==> src/rtl/pattern_scan_ctrl.sv <==
// pattern_scan_ctrl: serialises input words MSB-first into a history
// register and pulses y whenever the newest cfg_len bits equal the
// configured pattern. Matches may span word boundaries; overlap mode
// decides whether a match consumes the bits it used.
`timescale 1ns/1ps
module pattern_scan_ctrl #(
  parameter int WORD_W  = 8,
  parameter int PAT_MAX = 8,
  parameter int CNT_W   = 16
) (
  input  logic               clk,
  input  logic               rst,
  input  logic               cfg_we,
  input  logic [PAT_MAX-1:0] cfg_pattern,
  input  logic [3:0]         cfg_len,
  input  logic               cfg_overlap,
  input  logic               start,
  input  logic               stop,
  input  logic               word_valid,
  input  logic [WORD_W-1:0]  word_data,
  output logic               word_ready,
  output logic               y,
  output logic [CNT_W-1:0]   match_count,
  output logic               busy,
  output logic               err
);

  localparam logic [1:0] IDLE  = 2'b00;
  localparam logic [1:0] RUN   = 2'b01;
  localparam logic [1:0] DRAIN = 2'b10;

  localparam int BL_W = $clog2(WORD_W + 1);
  localparam logic [BL_W-1:0] WORD_W_BL = BL_W'(WORD_W);
  localparam logic [BL_W-1:0] BL_ONE    = BL_W'(1);
  localparam logic [3:0]      PAT_MAX4  = 4'(PAT_MAX);

  // Ones in the low len bit positions; selects the compared part of hist.
  function automatic logic [PAT_MAX-1:0] len_mask(input logic [3:0] len);
    logic [PAT_MAX-1:0] m;
    m = '0;
    for (int i = 0; i < PAT_MAX; i++) begin
      if (i < int'(len)) begin
        m[i] = 1'b1;
      end else begin
        m[i] = 1'b0;
      end
    end
    return m;
  endfunction

  logic [1:0]         state_r, state_s;
  logic [BL_W-1:0]    bits_left_r, bits_left_s;
  logic [WORD_W-1:0]  sreg_r, sreg_s;
  logic [PAT_MAX-1:0] hist_r, hist_s;
  logic [3:0]         fill_r, fill_s;
  logic [PAT_MAX-1:0] pat_r, pat_s;
  logic [3:0]         len_r, len_s;
  logic               ovl_r, ovl_s;
  logic [CNT_W-1:0]   count_s;
  logic               err_s, y_s, ready_s, busy_s, xfer_s;

  // Next-state computation: bit shifting, match detection, FSM, config.
  always_comb begin
    state_s     = state_r;
    bits_left_s = bits_left_r;
    sreg_s      = sreg_r;
    hist_s      = hist_r;
    fill_s      = fill_r;
    pat_s       = pat_r;
    len_s       = len_r;
    ovl_s       = ovl_r;
    count_s     = match_count;
    err_s       = err;
    y_s         = 1'b0;
    xfer_s      = word_valid && word_ready;

    // Consume one bit per cycle while the current word has bits left.
    if (bits_left_r != '0) begin
      hist_s      = {hist_r[PAT_MAX-2:0], sreg_r[WORD_W-1]};
      sreg_s      = {sreg_r[WORD_W-2:0], 1'b0};
      bits_left_s = bits_left_r - BL_ONE;
      fill_s      = (fill_r >= PAT_MAX4) ? PAT_MAX4 : (fill_r + 4'd1);
      if ((fill_s >= len_r) && (((hist_s ^ pat_r) & len_mask(len_r)) == '0)) begin
        y_s     = 1'b1;
        count_s = (&match_count) ? match_count : (match_count + CNT_W'(1));
        if (!ovl_r) begin
          fill_s = 4'd0;
        end else begin
          fill_s = fill_s;
        end
      end else begin
        y_s = 1'b0;
      end
    end else begin
      hist_s = hist_r;
    end

    // A new word may load on the same edge the last bit of the old one shifts.
    if (xfer_s) begin
      sreg_s      = word_data;
      bits_left_s = WORD_W_BL;
    end else begin
      sreg_s = sreg_s;
    end

    case (state_r)
      IDLE: begin
        if (start) begin
          state_s = RUN;
          hist_s  = '0;
          fill_s  = 4'd0;
          count_s = '0;
          err_s   = 1'b0;
        end else begin
          state_s = IDLE;
        end
      end
      RUN: begin
        if (stop) begin
          state_s = DRAIN;
        end else begin
          state_s = RUN;
        end
      end
      DRAIN: begin
        if (bits_left_r == '0) begin
          state_s = IDLE;
        end else begin
          state_s = DRAIN;
        end
      end
      default: begin
        state_s = IDLE;
      end
    endcase

    // Config writes are accepted only in IDLE with a legal length.
    if (cfg_we) begin
      if (state_r != IDLE) begin
        err_s = 1'b1;
      end else if ((cfg_len == 4'd0) || (cfg_len > PAT_MAX4)) begin
        err_s = 1'b1;
      end else begin
        pat_s = cfg_pattern;
        len_s = cfg_len;
        ovl_s = cfg_overlap;
      end
    end else begin
      pat_s = pat_s;
    end

    ready_s = (state_s == RUN) && (bits_left_s <= BL_ONE);
    busy_s  = (state_s != IDLE);
  end

  // State and output registers; reset restores the default 1011 pattern.
  always_ff @(posedge clk or posedge rst) begin
    if (rst) begin
      state_r     <= IDLE;
      bits_left_r <= '0;
      sreg_r      <= '0;
      hist_r      <= '0;
      fill_r      <= 4'd0;
      pat_r       <= PAT_MAX'(4'b1011);
      len_r       <= 4'd4;
      ovl_r       <= 1'b1;
      match_count <= '0;
      err         <= 1'b0;
      y           <= 1'b0;
      word_ready  <= 1'b0;
      busy        <= 1'b0;
    end else begin
      state_r     <= state_s;
      bits_left_r <= bits_left_s;
      sreg_r      <= sreg_s;
      hist_r      <= hist_s;
      fill_r      <= fill_s;
      pat_r       <= pat_s;
      len_r       <= len_s;
      ovl_r       <= ovl_s;
      match_count <= count_s;
      err         <= err_s;
      y           <= y_s;
      word_ready  <= ready_s;
      busy        <= busy_s;
    end
  end

endmodule

==> config.mk <==
export PLATFORM = asap7
export DESIGN_NAME = pattern_scan_ctrl
export DESIGN_NICKNAME = d
export VERILOG_FILES = /design/src/rtl/pattern_scan_ctrl.sv
export SDC_FILE = /design/constraint.sdc
export NUM_CORES = 1
export LEC_CHECK = 0
export BUFFER_PORTS_ARGS = -buffer_cell BUFx2_ASAP7_75t_R
export CAP_MARGIN = 40
export CORE_ASPECT_RATIO = 1.1
export CORE_MARGIN = 1.5
export CORE_UTILIZATION = 58
export CORNER = TC
export DETAILED_ROUTE_END_ITERATION = 6
export PLACE_DENSITY = 0.79
export SYNTH_ARGS = -nofsm -noshare
export SYNTH_HDL_FRONTEND = slang
export SYNTH_SLANG_ARGS = --single-unit
==> constraint.sdc <==
# times in ps, capacitances in fF
create_clock -name clk -period 360 [get_ports clk]
set_input_delay 36 -clock clk [delete_from_list [all_inputs] [get_ports clk]]
set_output_delay 36 -clock clk [all_outputs]
set_load 0.5 [all_outputs]
After elaboration in Yosys (flattened, before gate mapping)
Index checks and enable logic that the tools add are counted.
- logic and storage cells: 94
- output and inout port bits: 20
- input bits: 27
- bits in registers: 59
- reduce and logical (&&, ||, !) cells: 14
- $add $sub $neg: 3
- multiplexer cells: 45
- eq/ne operators: 3
- magnitude comparators: 12
- bitwise gates (word level): 4
- operator list (operator ; number):
    $mux 16 ; 5
    $mux 8 ; 5
    $mux 4 ; 8
    $mux 1 ; 24
    $add 16x1->16 const B ; 1
    $lt 3x4->1 const A ; 4
    $reduce_and 16->1 ; 1
    $and 8x8->8 ; 1
    $logic_not 4->1 ; 2
    $logic_not 8->1 ; 1
    $lt 1x4->1 const A ; 2
    $lt 2x4->1 const A ; 2
    $xor 8x8->8 ; 1
    $pmux 2 s3 ; 1
    $reduce_bool 2->1 ; 3
    $add 4x1->4 const B ; 1
    $eq 2x1->1 const B ; 2
    $ge 4x4->1 ; 1
    $ge 4x4->1 const B ; 1
    $gt 4x4->1 const B ; 1
    $le 4x1->1 const B ; 1
    $mux 2 ; 2
    $reduce_bool 4->1 ; 1
    $sub 4x1->4 const B ; 1
    6 further kinds ; 9

Depth between registers and ports, before layout
Gate-level depths: netlist (run 1).
- depth in word-level cells: 10
- gate-level depth with buffers: 9
- gate-level depth less buffers: 7

Worst setup path before layout (run 1)
OpenSTA, ideal clock, no wires.
- path type: register to register
- start: reg fill_r[1]
- end: reg match_count[15]
- path slack: 19.7 ps
- setup time: 26.5 ps
- cell stages (with the launch flop): 10
- clock period less this slack: 340.3 ps
- buffers on the path: 3
- data required time: 333.5 ps
- arrival: 313.8 ps
- cells stage by stage: DFFASRHQNx1 -> BUFx3 -> OA21x2 -> AO32x1 -> OR4x1 -> AO221x1 -> BUFx3 -> BUFx3 -> OR5x1 -> AOI21x1
- longest elaborated chain between the ends: 8
- elaborated cells on any way between the ends: 9
- those cells by class: add/sub (1); order compare (2); mux (5); reduce/logical (1)
- RTL lines (item ; line ; source):
    start: declaration ; 55 ; logic [3:0] fill_r, fill_s;
    start signal: assignment ; 177 ; fill_r <= fill_s;
    $add 4x1->4 or $ge 4x4->1 (tied branches) ; 82 ; fill_s = (fill_r >= PAT_MAX4) ? PAT_MAX4 : (fill_r + 4'd1);
    $mux 4 * ; 82 ;
    $ge 4x4->1 * ; 83 ; if ((fill_s >= len_r) && (((hist_s ^ pat_r) & len_mask(len_r)) == '0)) begin
    $logic_and 1x1->1 * ; 83 ;
    $mux 16 * ; 83 ;
    $mux 16 * ; 78 ; if (bits_left_r != '0) begin
    $mux 16 ; 108 ; if (start) begin
    $mux 16 * ; 106 ; case (state_r)
    net count_s[15] ; 59 ; logic [CNT_W-1:0] count_s;
    end signal: assignment ; 181 ; match_count <= count_s;
    end: declaration ; 23 ; output logic [CNT_W-1:0] match_count,
Mark *: on every way through the listed nets, which the timed path passes. The rest lies on a longest branch.
A chain may end at the register's enable or synchronous reset.

Worst setup path in the final report (run 1)
- start: reg len_r[2]
- end: reg match_count[12]
- longest elaborated chain between the ends: 10
- elaborated cells on any way between the ends: 32
- those cells by class: order compare (9); mux (20); bitwise (1); reduce/logical (2)
- RTL lines (item ; line ; source):
    start: declaration ; 57 ; logic [3:0] len_r, len_s;
    start signal: assignment ; 179 ; len_r <= len_s;
    $lt 1x4->1 (tied with other cells) ; 42 ; if (i < int'(len)) begin
    $mux 1 ; 42 ;
    $mux 1 ; 78 ;
    $and 8x8->8 ; 83 ;
    $logic_not 8->1 ; 83 ;
    $logic_and 1x1->1 * ; 83 ;
    $mux 16 * ; 83 ;
    $mux 16 * ; 78 ;
    $mux 16 ; 108 ;
    $mux 16 * ; 106 ;
    net count_s[12] ; 59 ;
Mark *: on every way through the listed nets, which the timed path passes. The rest lies on a longest branch. The select of a mux whose other input is x is not followed.

==> results.md, run 1 <==
- Status: completed
- Clk pwr share: 14.2%
- Post-DP Area: 54.9 um^2
- Tcrit/Tclk final: approximately 95%
- Post-synth top cells: DFFASRHQNx1, INVx1, NAND2x1, OA211x2, AO21x1
- Drt wl/cell: around 1.7 um
- Crit path arrival time: 397 ps
- Sequential power share: approximately 35%
- Reg2Reg Depth: 8
- Fmax: 2.93 GHz
- Reg clk slew, reported paths: 29 ps
- CTS Root Cell: BUFx2
- Worst-path maximum fanout: 20
- CTS tree: done
- Worst slew margin: between 50% and 60%
- # rows: 34
- Register area: about 22 um^2
- DR vias: 3,489
- Comb power frac: about 51%
- CTS Buffer Depth: 2
- DP HPWL: a little under 700 um
- Least-Margin Pin Slew: 140 ps
- CTS resizes: 0
- Max cap viols: 0
- Max Transition Viols Final: 0
- P&R area growth vs syn: 23.1%
- Top cell type's share of synthesized area: a little under half
- Min-Delay Path Depth: 3
- # diodes: 0
- Largest net degree at the start of global routing: 30
- Via/cell ratio: approximately 6.6
- Startpoint types: flop
- Ranking of synthesized cells by area: DFFASRHQNx1, OA211x2, NAND2x1
- R2R setup slack: ~19 ps
- Avg Cell Area, Syn: around 0.15 um^2
- Antenna Violating Nets Remaining: 0
- # setup viols final: 0
- H-tree depth reported by CTS: 3
- Worst Path Required: roughly 420 ps
- Fillers: around 400
- IO Pins: between 40 and 50
- Mapped cell area: 47.3 um^2
- Overflow after GRT: 0
- Reg2reg end: match_count[12]$_DFF_PP0_
- Worst r2r src: len_r[2]$_DFFE_PP1P_
- Post-route setup TNS: 0 ps
- Most common cell in the netlist: DFFASRHQNx1
- # DRC: 0
- Post-synth cell types: 33
- Finished Cell Area: ~58 um^2
- Area of the multi-input gates: ~21 um^2
- Drt initial violations: roughly 110
- Crit path time final: between 300 and 400 ps
- VDD IR max: ~4.5 mV
- RSZ-0062 raised after global routing: no
- Worst Setup End Kind: flop
- M3 wire len: about 490 um
- Die area: around 140 um^2
- Vias in the first global route: around 3,300
- Net Sw Frac: between 30% and 40%
- Top Metal Used: M5
- WL M4: 81 um
- Design Power: between 900 and 1000 uW
- Ys async rst share: 100%
- Post-Synthesis Cells: between 300 and 400
- Initial Util: between 50% and 60%
- First-pass GRT wire length: approximately 1500 um
- Total track usage: under 10%
- Wirelength, routed: slightly above 900 um
- Critical setup path kind: flop to flop
- Skew-Pair Late Insertion Delay: about 61 ps
- Net switching power figure: ~340 uW
- Pwr/cell area: 15,800 nW/um^2
- Top_reg_cell synth: DFFASRHQNx1
- DR pass1 iterations: 4
- Die Height: ~12 um
- Hold Crit Class: input pin to flop
- Static Leak: ~0.04 uW
- Routed M2 length: approximately 310 um
- Core area: just under 80 um^2
- Final #Nets: around 480
- Post-synthesis sequential area ratio: a little under half
- TritonCTS Sinks: 58
- P_int: 581 uW
- CTS Buf Count: 9
- Final GP Congestion: slightly above 0.5
- Yosys reg bits: 58
- Number of port buffers: 46
- Area leader, netlist: DFFASRHQNx1
- Hold EP: sreg_r[1]$_DFFE_PP0P_
- Syn. warnings: 1
- Share of layout cells above drive strength 1: about two fifths
- Hold Violations, Final: 0
- Post-route clock skew: ~5.5 ps
- Hold Startpoint: word_data[1]
- Die width: about 12 um
area by class of cell:
class	count	share of cell area, %
Inverter	41	3.13
Clock inverter	1	0.125
Timing Repair Buffer	90	11.9
Clock buffer	15	2.46
Multi-Input combinational cell	198	36.8
Tie cell	58	4.36
Tap cell	68	3.41
Sequential cell	58	37.8
timing repair:
action / CTS / global route
setup buffers: 0 / 0
endpoints found under the hold margin: 23 / 0
hold buffers: 24 / 0
how the worst max path moves through the flow:
stage,start,to,cells after the start
2_1_floorplan,fill_r[1]$_DFF_PP0_,match_count[15]$_DFF_PP0_,9
3_3_place_gp,len_r[1]$_DFFE_PP0P_,match_count[13]$_DFF_PP0_,8
3_5_place_dp,len_r[2]$_DFFE_PP1P_,match_count[13]$_DFF_PP0_,8
4_1_cts,len_r[2]$_DFFE_PP1P_,match_count[13]$_DFF_PP0_,8
5_1_grt,len_r[1]$_DFFE_PP0P_,match_count[12]$_DFF_PP0_,8
6_report,len_r[2]$_DFFE_PP1P_,match_count[12]$_DFF_PP0_,8
metrics by stage:
stage          hold WS, ps  cells  utilization (%)  setup slack [ps]
6_report              7.40    529             73.8              19.2
5_1_grt              0.992    529             73.8              13.0
4_1_cts               6.65    529             73.8              23.1
3_5_place_dp          58.0    489             69.7              26.6
3_3_place_gp          57.8    489             69.7              30.5
2_1_floorplan         39.4    379                -              19.7
sequential cells by signal, summed over array words and instances, names as in the netlist:
name and count:
ovl_r 1, pat_r 8, state_r 2, sreg_r 8, hist_r 7, len_r 4
word_ready 1, bits_left_r 4, match_count 16, busy 1, y 1, fill_r 4
err 1
layer usage:
| metal | vias to the layer above | global-route usage, % |
|---|---|---|
| M1 | 1327 | - |
| M2 | 1916 | 15.8 |
| M3 | 207 | 17.4 |
| M4 | 39 | 2.17 |
| M5 | 0 | 3.20 |
| M6 | 0 | 0 |
| M7 | - | 0 |
layout by cell type (no fill, tap or decap), drive strengths merged, types with 4 or more instances in the layout:
cell,count
BUF,105
OAI21,11
OR5,8
OA211,26
OA21,20
OA31,5
TIEHI,58
OR3,9
OR4,6
NAND2,26
XOR2,7
AND3,15
INV,42
DFFASRHQN,58
OR2,6
NOR2,9
AO21,24
AND2,4
cells by family (layout without fill, tap and decap cells):
family	Yosys count	after routing	synth area share, %
xor+xnor	10	10	3.39
other cells	1	58	0.0926
buf+inv	65	147	8.02
simple gates	89	89	17.7
compound gates	99	99	24.2
flops	58	58	46.5
power groups by stage:
stage               logic [uW]  registers (uW)  clock network, uW
finish                     470             316                131
global route               490             320                138
CTS                        468             316                131
detailed placement         461             321                  0
global placement           455             320                  0
floorplan                  415             308                  0
worst max-delay path, stage by stage, from the launching register on:
cell and delay, ps:
DFFASRHQNx1 84, BUFx3 33, OA31x2 23, OR5x1 44, AO221x1 34, BUFx6f 29, BUFx3 30, OR4x1 37
AND3x1 18
Note: power is estimated with default switching activity, not from simulation.
==> run 2, diff against run 1 <==
==> constraint.sdc (replaced) <==
# times in ps, capacitances in fF
create_clock -name clk -period 360 [get_ports clk]
set_input_delay 54 -clock clk [delete_from_list [all_inputs] [get_ports clk]]
set_output_delay 54 -clock clk [all_outputs]
set_load 0.5 [all_outputs]
==> run 2 against run 1 <==
- setup slack barely moved
- power fell by 1.2%
- hold slack improved by 0.99 ps
- register-to-register slack barely moved
- global-route usage fell by 0.29 points
- wire length fell by 5.0%
- die area did not move
- first-iteration DRC count rose by 11%
- largest power group unchanged
- highest routed layer unchanged
==> results.md, run 2 (same netlist as run 1, synthesis figures left out) <==
- Startpoint types: flop
- CP cell instances: BUFx3, OA31x2, OR5x1, AO221x1, BUFx6f, BUFx3, NOR3x1, OA211x2
- Largest net degree at the start of global routing: 25 (-17%)
- Worst slew margin: 58.6% (+2.2 points)
- Post-CTS Hold Buffers: 0 (-100%)
- Skew-Pair Late Insertion Delay: 61 ps (about the same)
- # rows: 34 (unchanged)
- Max reg flops: 16 (unchanged)
- Antenna Violating Nets Remaining: 0 (unchanged)
- Final #Nets: 459 (-5.0%)
- CTS Buffer Depth: 2 (unchanged)
- Crit path top cell by count: BUFx3
- Initial Util: 60.0% (unchanged)
- Worst-path maximum fanout: 20 (unchanged)
- Max cap viols: 0 (unchanged)
- Pre-CTS setup slack: 25.5 ps (-1.05 ps)
- DR vias: 3,330 (-4.6%)
- TritonCTS Sinks: 58 (unchanged)
- Overflow after GRT: 0 (unchanged)
- Die Height: 12.5 um (unchanged)
- Post-route setup TNS: 0 ps (unchanged)
- Tcrit/Tclk final: 94.7% (about the same)
- Commonest non-fill, non-tap cell in the layout: BUFx2
- Drt wl/cell: 1.73 um (-0.49%)
- Core area: 78.8 um^2 (unchanged)
- First-pass GRT wire length: 1460 um (-2.3%)
- DR pass1 iterations: 4 (unchanged)
- Pwr/cell area: 16,100 nW/um^2 (+2.0%)
- Final GP Congestion: 0.520 (+0.12%)
- P&R area growth vs syn: 19.3%
- RSZ-0062 raised after global routing: no
- Reg clk slew, reported paths: 30 ps (about the same)
- IO Pins: 47 (unchanged)
- Hold Crit Class: input pin to flop
- VDD IR max: 3.87 mV (-14%)
- Die width: 11.6 um (unchanged)
- DP HPWL: 664 um (-2.0%)
- Slowest-stage cell, CP: DFFASRHQNx1
- Wirelength, routed: 874 um (-5.0%)
- Drt initial violations: 119 (+11%)
- # setup viols final: 0 (unchanged)
- Most flop-heavy register: match_count
- Via/cell ratio: 6.59 (about the same)
- Hold slack: 8.39 ps (+0.985 ps)
- CTS resizes: 0 (unchanged)
- Post-DP Area: 54.9 um^2 (unchanged)
- Die area: 145 um^2 (unchanged)
- Fmax: 2.93 GHz (about the same)
- Crit path max-delay family: buffers and inverters
- Total track usage: 7.63% (-0.29 points)
- Worst Path Required: 404 ps (-13 ps)
- Vias in the first global route: 3,227 (-3.6%)
- CTS Buf Count: 9 (unchanged)
- Least-Margin Pin Slew: 133 ps (-7.08 ps)
- Max Transition Viols Final: 0 (unchanged)
- CTS Root Cell: BUFx2
- Crit path buffers/inverters: 3 (unchanged)
- Critical setup path kind: flop to flop
- Share of layout cells above drive strength 1: 35.7% (-3.3 points)
- Crit path arrival time: 385 ps (-13 ps)
- Largest stage delay, worst path: 84 ps (about the same)
- CTS tree: done
- Setup bufs post-CTS: 0 (unchanged)
- Status: completed
- Final Worst Setup Slack: 19.2 ps (+0.00930 ps)
- Worst Setup End Kind: flop
- Util after Layout: 71.5% (-2.3 points)
- Number of port buffers: 46 (unchanged)
- # diodes: 0 (unchanged)
- # DRC: 0 (unchanged)
- Static Leak: 0.0382 uW (-4.5%)
- Finished Cell Area: 56.4 um^2 (-3.1%)
- Crit path time final: 341 ps (-0.00930 ps)
- Largest regs: match_count (16), pat_r (8), sreg_r (8)
- H-tree depth reported by CTS: 3 (unchanged)
- Post-route clock skew: 5.87 ps (+0.409 ps)
- Hold Violations, Final: 0 (unchanged)
- Most frequent cells in the layout: BUFx2, DFFASRHQNx1, TIEHIx1
==> run 2: cell types whose count changed in the layout (fill, tap and decap cells not counted) <==
| cell | delta |
|---|---|
| BUFx2 | -23 |
| BUFx8 | -2 |
| BUFx10 | +1 |
==> run 2: power breakdown <==
part	total (uW)	switching (uW)	internal, uW
sequential	315	57.2	258
clock	127	67.2	59.8
combinational	463	208	255
total	906	332	573
==> run 2: path summary, 6_finish.rpt <==
check	start	end	slack, ps	cells after the start
max	len_r[2]$_DFFE_PP1P_	match_count[13]$_DFF_PP0_	19	8
min	word_data[3]	sreg_r[3]$_DFFE_PP0P_	8	2
max reg2reg	len_r[2]$_DFFE_PP1P_	match_count[13]$_DFF_PP0_	19	8
min reg2reg	err$_DFF_PP0_	err$_DFF_PP0_	57	1
max in group asynchronous	rst	match_count[5]$_DFF_PP0_	250	3
min in group asynchronous	rst	sreg_r[2]$_DFFE_PP0P_	10	2
==> run 2: layout make-up <==
type                    instances  area (um^2)
fillers                       421         22.5
multi-input cells             198         21.4
inverters                      41         1.82
clock buffers                  15         1.36
tie cells                      58         2.54
clock inverters                 1       0.0729
well taps                      68         1.98
repair buffers                 66         5.16
flip-flops and latches         58         22.0
==> run 2: through the flow <==
step / cells / power [uW]
after floorplan: 379 / 724
after global placement: 489 / 776
after detailed placement: 489 / 780
after CTS: 505 / 905
after global routing: 505 / 938
final: 505 / 906
==> run 2: worst register-to-register path: stages (launching register included) <==
cell and delay [ps]:
DFFASRHQNx1 84, BUFx3 33, OA31x2 24, OR5x1 44, AO221x1 34, BUFx6f 29, BUFx3 31, NOR3x1 15
OA211x2 29
==> run 2: routing by layer <==
layer | GRT usage, % | wire, um
M4 | 2.47 | 82
M5 | 2.68 | 35
M6 | 0 | 0
M2 | 16.2 | 302
M3 | 15.9 | 454
M7 | 0 | 0
==> run 3, diff against run 2 <==
Settings changed: CORE_UTILIZATION 58 to 60, CTS_BUF_LIST set to BUFx4_ASAP7_75t_R, PLACE_DENSITY 0.79 to 0.82.
==> run 3 against run 2 <==
- count of clock-buffer cells in the layout down 4
- critical path depth down 1
- combinational power about the same
- sequential power about the same
- final area down 0.26%
- first-iteration DRC count down 39%
- final cell count down 0.40%
- via count up 2.3%
- maximum frequency down 1.4%
==> results.md, run 3 (same netlist as run 1, synthesis figures left out) <==
- Crit path arrival time: 399 ps (+15 ps)
- Pwr/cell area: 16,100 nW/um^2 (+0.25%)
- # setup viols final: 0 (unchanged)
- Max reg flops: 16 (unchanged)
- Finished Cell Area: 56.2 um^2 (-0.26%)
- Sequential power share: 35.1% (+0.3 points)
- IO Pins: 47 (unchanged)
- Die Height: 12.3 um (-1.3%)
- Final GP Congestion: 0.527 (+1.2%)
- Core area: 77.3 um^2 (-1.9%)
- Die width: 11.5 um (-1.2%)
- CP cell instances: INVx1, AO32x1, OR4x1, AO221x1, BUFx6f, OR5x1, OA211x2
- P&R area growth vs syn: 18.9%
- Largest net degree at the start of global routing: 28 (+12%)
- Overflow after GRT: 0 (unchanged)
- Static Leak: 0.0379 uW (-0.73%)
- Startpoint types: flop
- Worst Setup End Kind: flop
- First-pass GRT wire length: 1480 um (+1.3%)
- Share of layout cells above drive strength 1: 35.4% (-0.30 points)
- Crit path time final: 346 ps (+4.76 ps)
- Die area: 141 um^2 (-2.5%)
- Crit path max-delay family: compound AO/OA/AOI/OAI gates
- Final #Nets: 458 (-0.22%)
- TritonCTS Sinks: 58 (unchanged)
- Post-route setup TNS: 0 ps (unchanged)
- Largest stage delay, worst path: 84 ps (about the same)
- RSZ-0062 raised after global routing: no
- Max cap viols: 0 (unchanged)
- DP HPWL: 676 um (+1.8%)
- Via/cell ratio: 6.77 (+2.7%)
- Antenna Violating Nets Remaining: 0 (unchanged)
- CTS resizes: 0 (unchanged)
- Most frequent cells in the layout: DFFASRHQNx1, TIEHIx1, BUFx2
- Tcrit/Tclk final: 96.0% (+1.3 points)
- Hold slack: 11.7 ps (+3.26 ps)
- Util after Layout: 72.7% (+1.2 points)
- Hold Crit Class: input pin to flop
- Setup bufs post-CTS: 0 (unchanged)
- Net switching power figure: 335 uW (+0.68%)
- CTS Root Cell: BUFx4
- Worst-path maximum fanout: 24 (+20%)
- Worst Path Required: 414 ps (+10 ps)
- Number of port buffers: 46 (unchanged)
- Fmax: 2.89 GHz (-1.4%)
- Total track usage: 7.92% (+0.29 points)
- CTS tree: done
- CTS Buf Count: 9 (unchanged)
- Drt initial violations: 73 (-39%)
- Skew-Pair Late Insertion Delay: 61 ps (about the same)
- Worst slew margin: 48.7% (-9.9 points)
- Least-Margin Pin Slew: 164 ps (+31.6 ps)
- Net Sw Frac: 37.0% (+0.25 points)
- Status: completed
- Largest regs: match_count (16), pat_r (8), sreg_r (8)
- # DRC: 0 (unchanged)
- # diodes: 0 (unchanged)
- Wirelength, routed: 882 um (+0.92%)
- Max Transition Viols Final: 0 (unchanged)
- Slowest-stage cell, CP: DFFASRHQNx1
- DR pass1 iterations: 4 (unchanged)
- # rows: 34 (unchanged)
- Area of the multi-input gates: 21.4 um^2 (unchanged)
- Critical setup path kind: flop to flop
- VDD IR max: 4.03 mV (+4.3%)
- Post-route clock skew: 4.80 ps (-1.07 ps)
- Vias in the first global route: 3,221 (-0.19%)
- H-tree depth reported by CTS: 3 (unchanged)
- DR vias: 3,406 (+2.3%)
- P_int: 571 uW (-0.41%)
- Comb power frac: 51.1% (about the same)
- Most flop-heavy register: match_count
- Pre-CTS setup slack: 23.5 ps (-2.09 ps)
- Crit path buffers/inverters: 2 (-1)
- Hold Violations, Final: 0 (unchanged)
- Drt wl/cell: 1.75 um (+1.3%)
- CTS Buffer Depth: 2 (unchanged)
- Final Worst Setup Slack: 14.4 ps (-4.76 ps)
- Clk pwr share: 13.8% (-0.2 points)
- Post-DP Area: 54.8 um^2 (-0.16%)
- Initial Util: 61.1% (+1.2 points)
- Fillers: 399 (-5.2%)
- Reg clk slew, reported paths: 20 ps (-10 ps)
- Post-CTS Hold Buffers: 0 (unchanged)
- Register area: 22.0 um^2 (unchanged)
## run 3: cell count changes in the layout (fill, tap and decap cells not counted), sizes merged
cell,before,now
BUF,81,76
INV,42,45
## run 3: metal layers
layer | global-route usage [%] | wire length, um | share of wire [%]
M2 | 15.8 | 293 | 33
M3 | 17.2 | 480 | 54
M4 | 2.15 | 72 | 8.2
M5 | 3.37 | 35 | 4.0
M6 | 0 | 0 | 0
M7 | 0 | 0 | 0
## run 3: per-stage QoR
stage / std cells / power [uW]
CTS: 503 / 904
global route: 503 / 937
floorplan: 379 / 724
finish: 503 / 906
global placement: 488 / 774
detailed placement: 488 / 781
## run 3: area by class of cell
cell class / count / share of cell area [%]
flip-flops and latches: 58 / 39.1
tie cells: 58 / 4.51
clock buffers: 11 / 2.00
multi-input cells: 198 / 38.1
well taps: 68 / 3.53
inverters: 41 / 3.24
clock inverters: 4 / 0.441
repair buffers: 65 / 9.03
## run 3: worst paths after layout
| path | from | end | slack [ps] | cells after the start |
|---|---|---|---|---|
| min reg2reg | err$_DFF_PP0_ | err$_DFF_PP0_ | 59 | 1 |
| max reg2reg | len_r[2]$_DFFE_PP1P_ | match_count[10]$_DFF_PP0_ | 14 | 7 |
| max | len_r[2]$_DFFE_PP1P_ | match_count[10]$_DFF_PP0_ | 14 | 7 |
| min | word_data[5] | sreg_r[5]$_DFFE_PP0P_ | 12 | 2 |
| max in group asynchronous | rst | match_count[4]$_DFF_PP0_ | 253 | 3 |
| min in group asynchronous | rst | match_count[14]$_DFF_PP0_ | 16 | 2 |
## run 3: worst reg2reg max path, stage by stage, from the launching register on
cell and delay, ps:
DFFASRHQNx1 84, INVx1 26, AO32x1 37, OR4x1 37, AO221x1 35, BUFx6f 30, OR5x1 55, OA211x2 36
## run 3: power by group through the flow
stage | clock network (uW) | logic [uW] | registers [uW]
CTS | 126 | 460 | 318
global route | 133 | 482 | 322
global placement | 0 | 453 | 321
floorplan | 0 | 415 | 308
finish | 125 | 463 | 318
detailed placement | 0 | 458 | 322
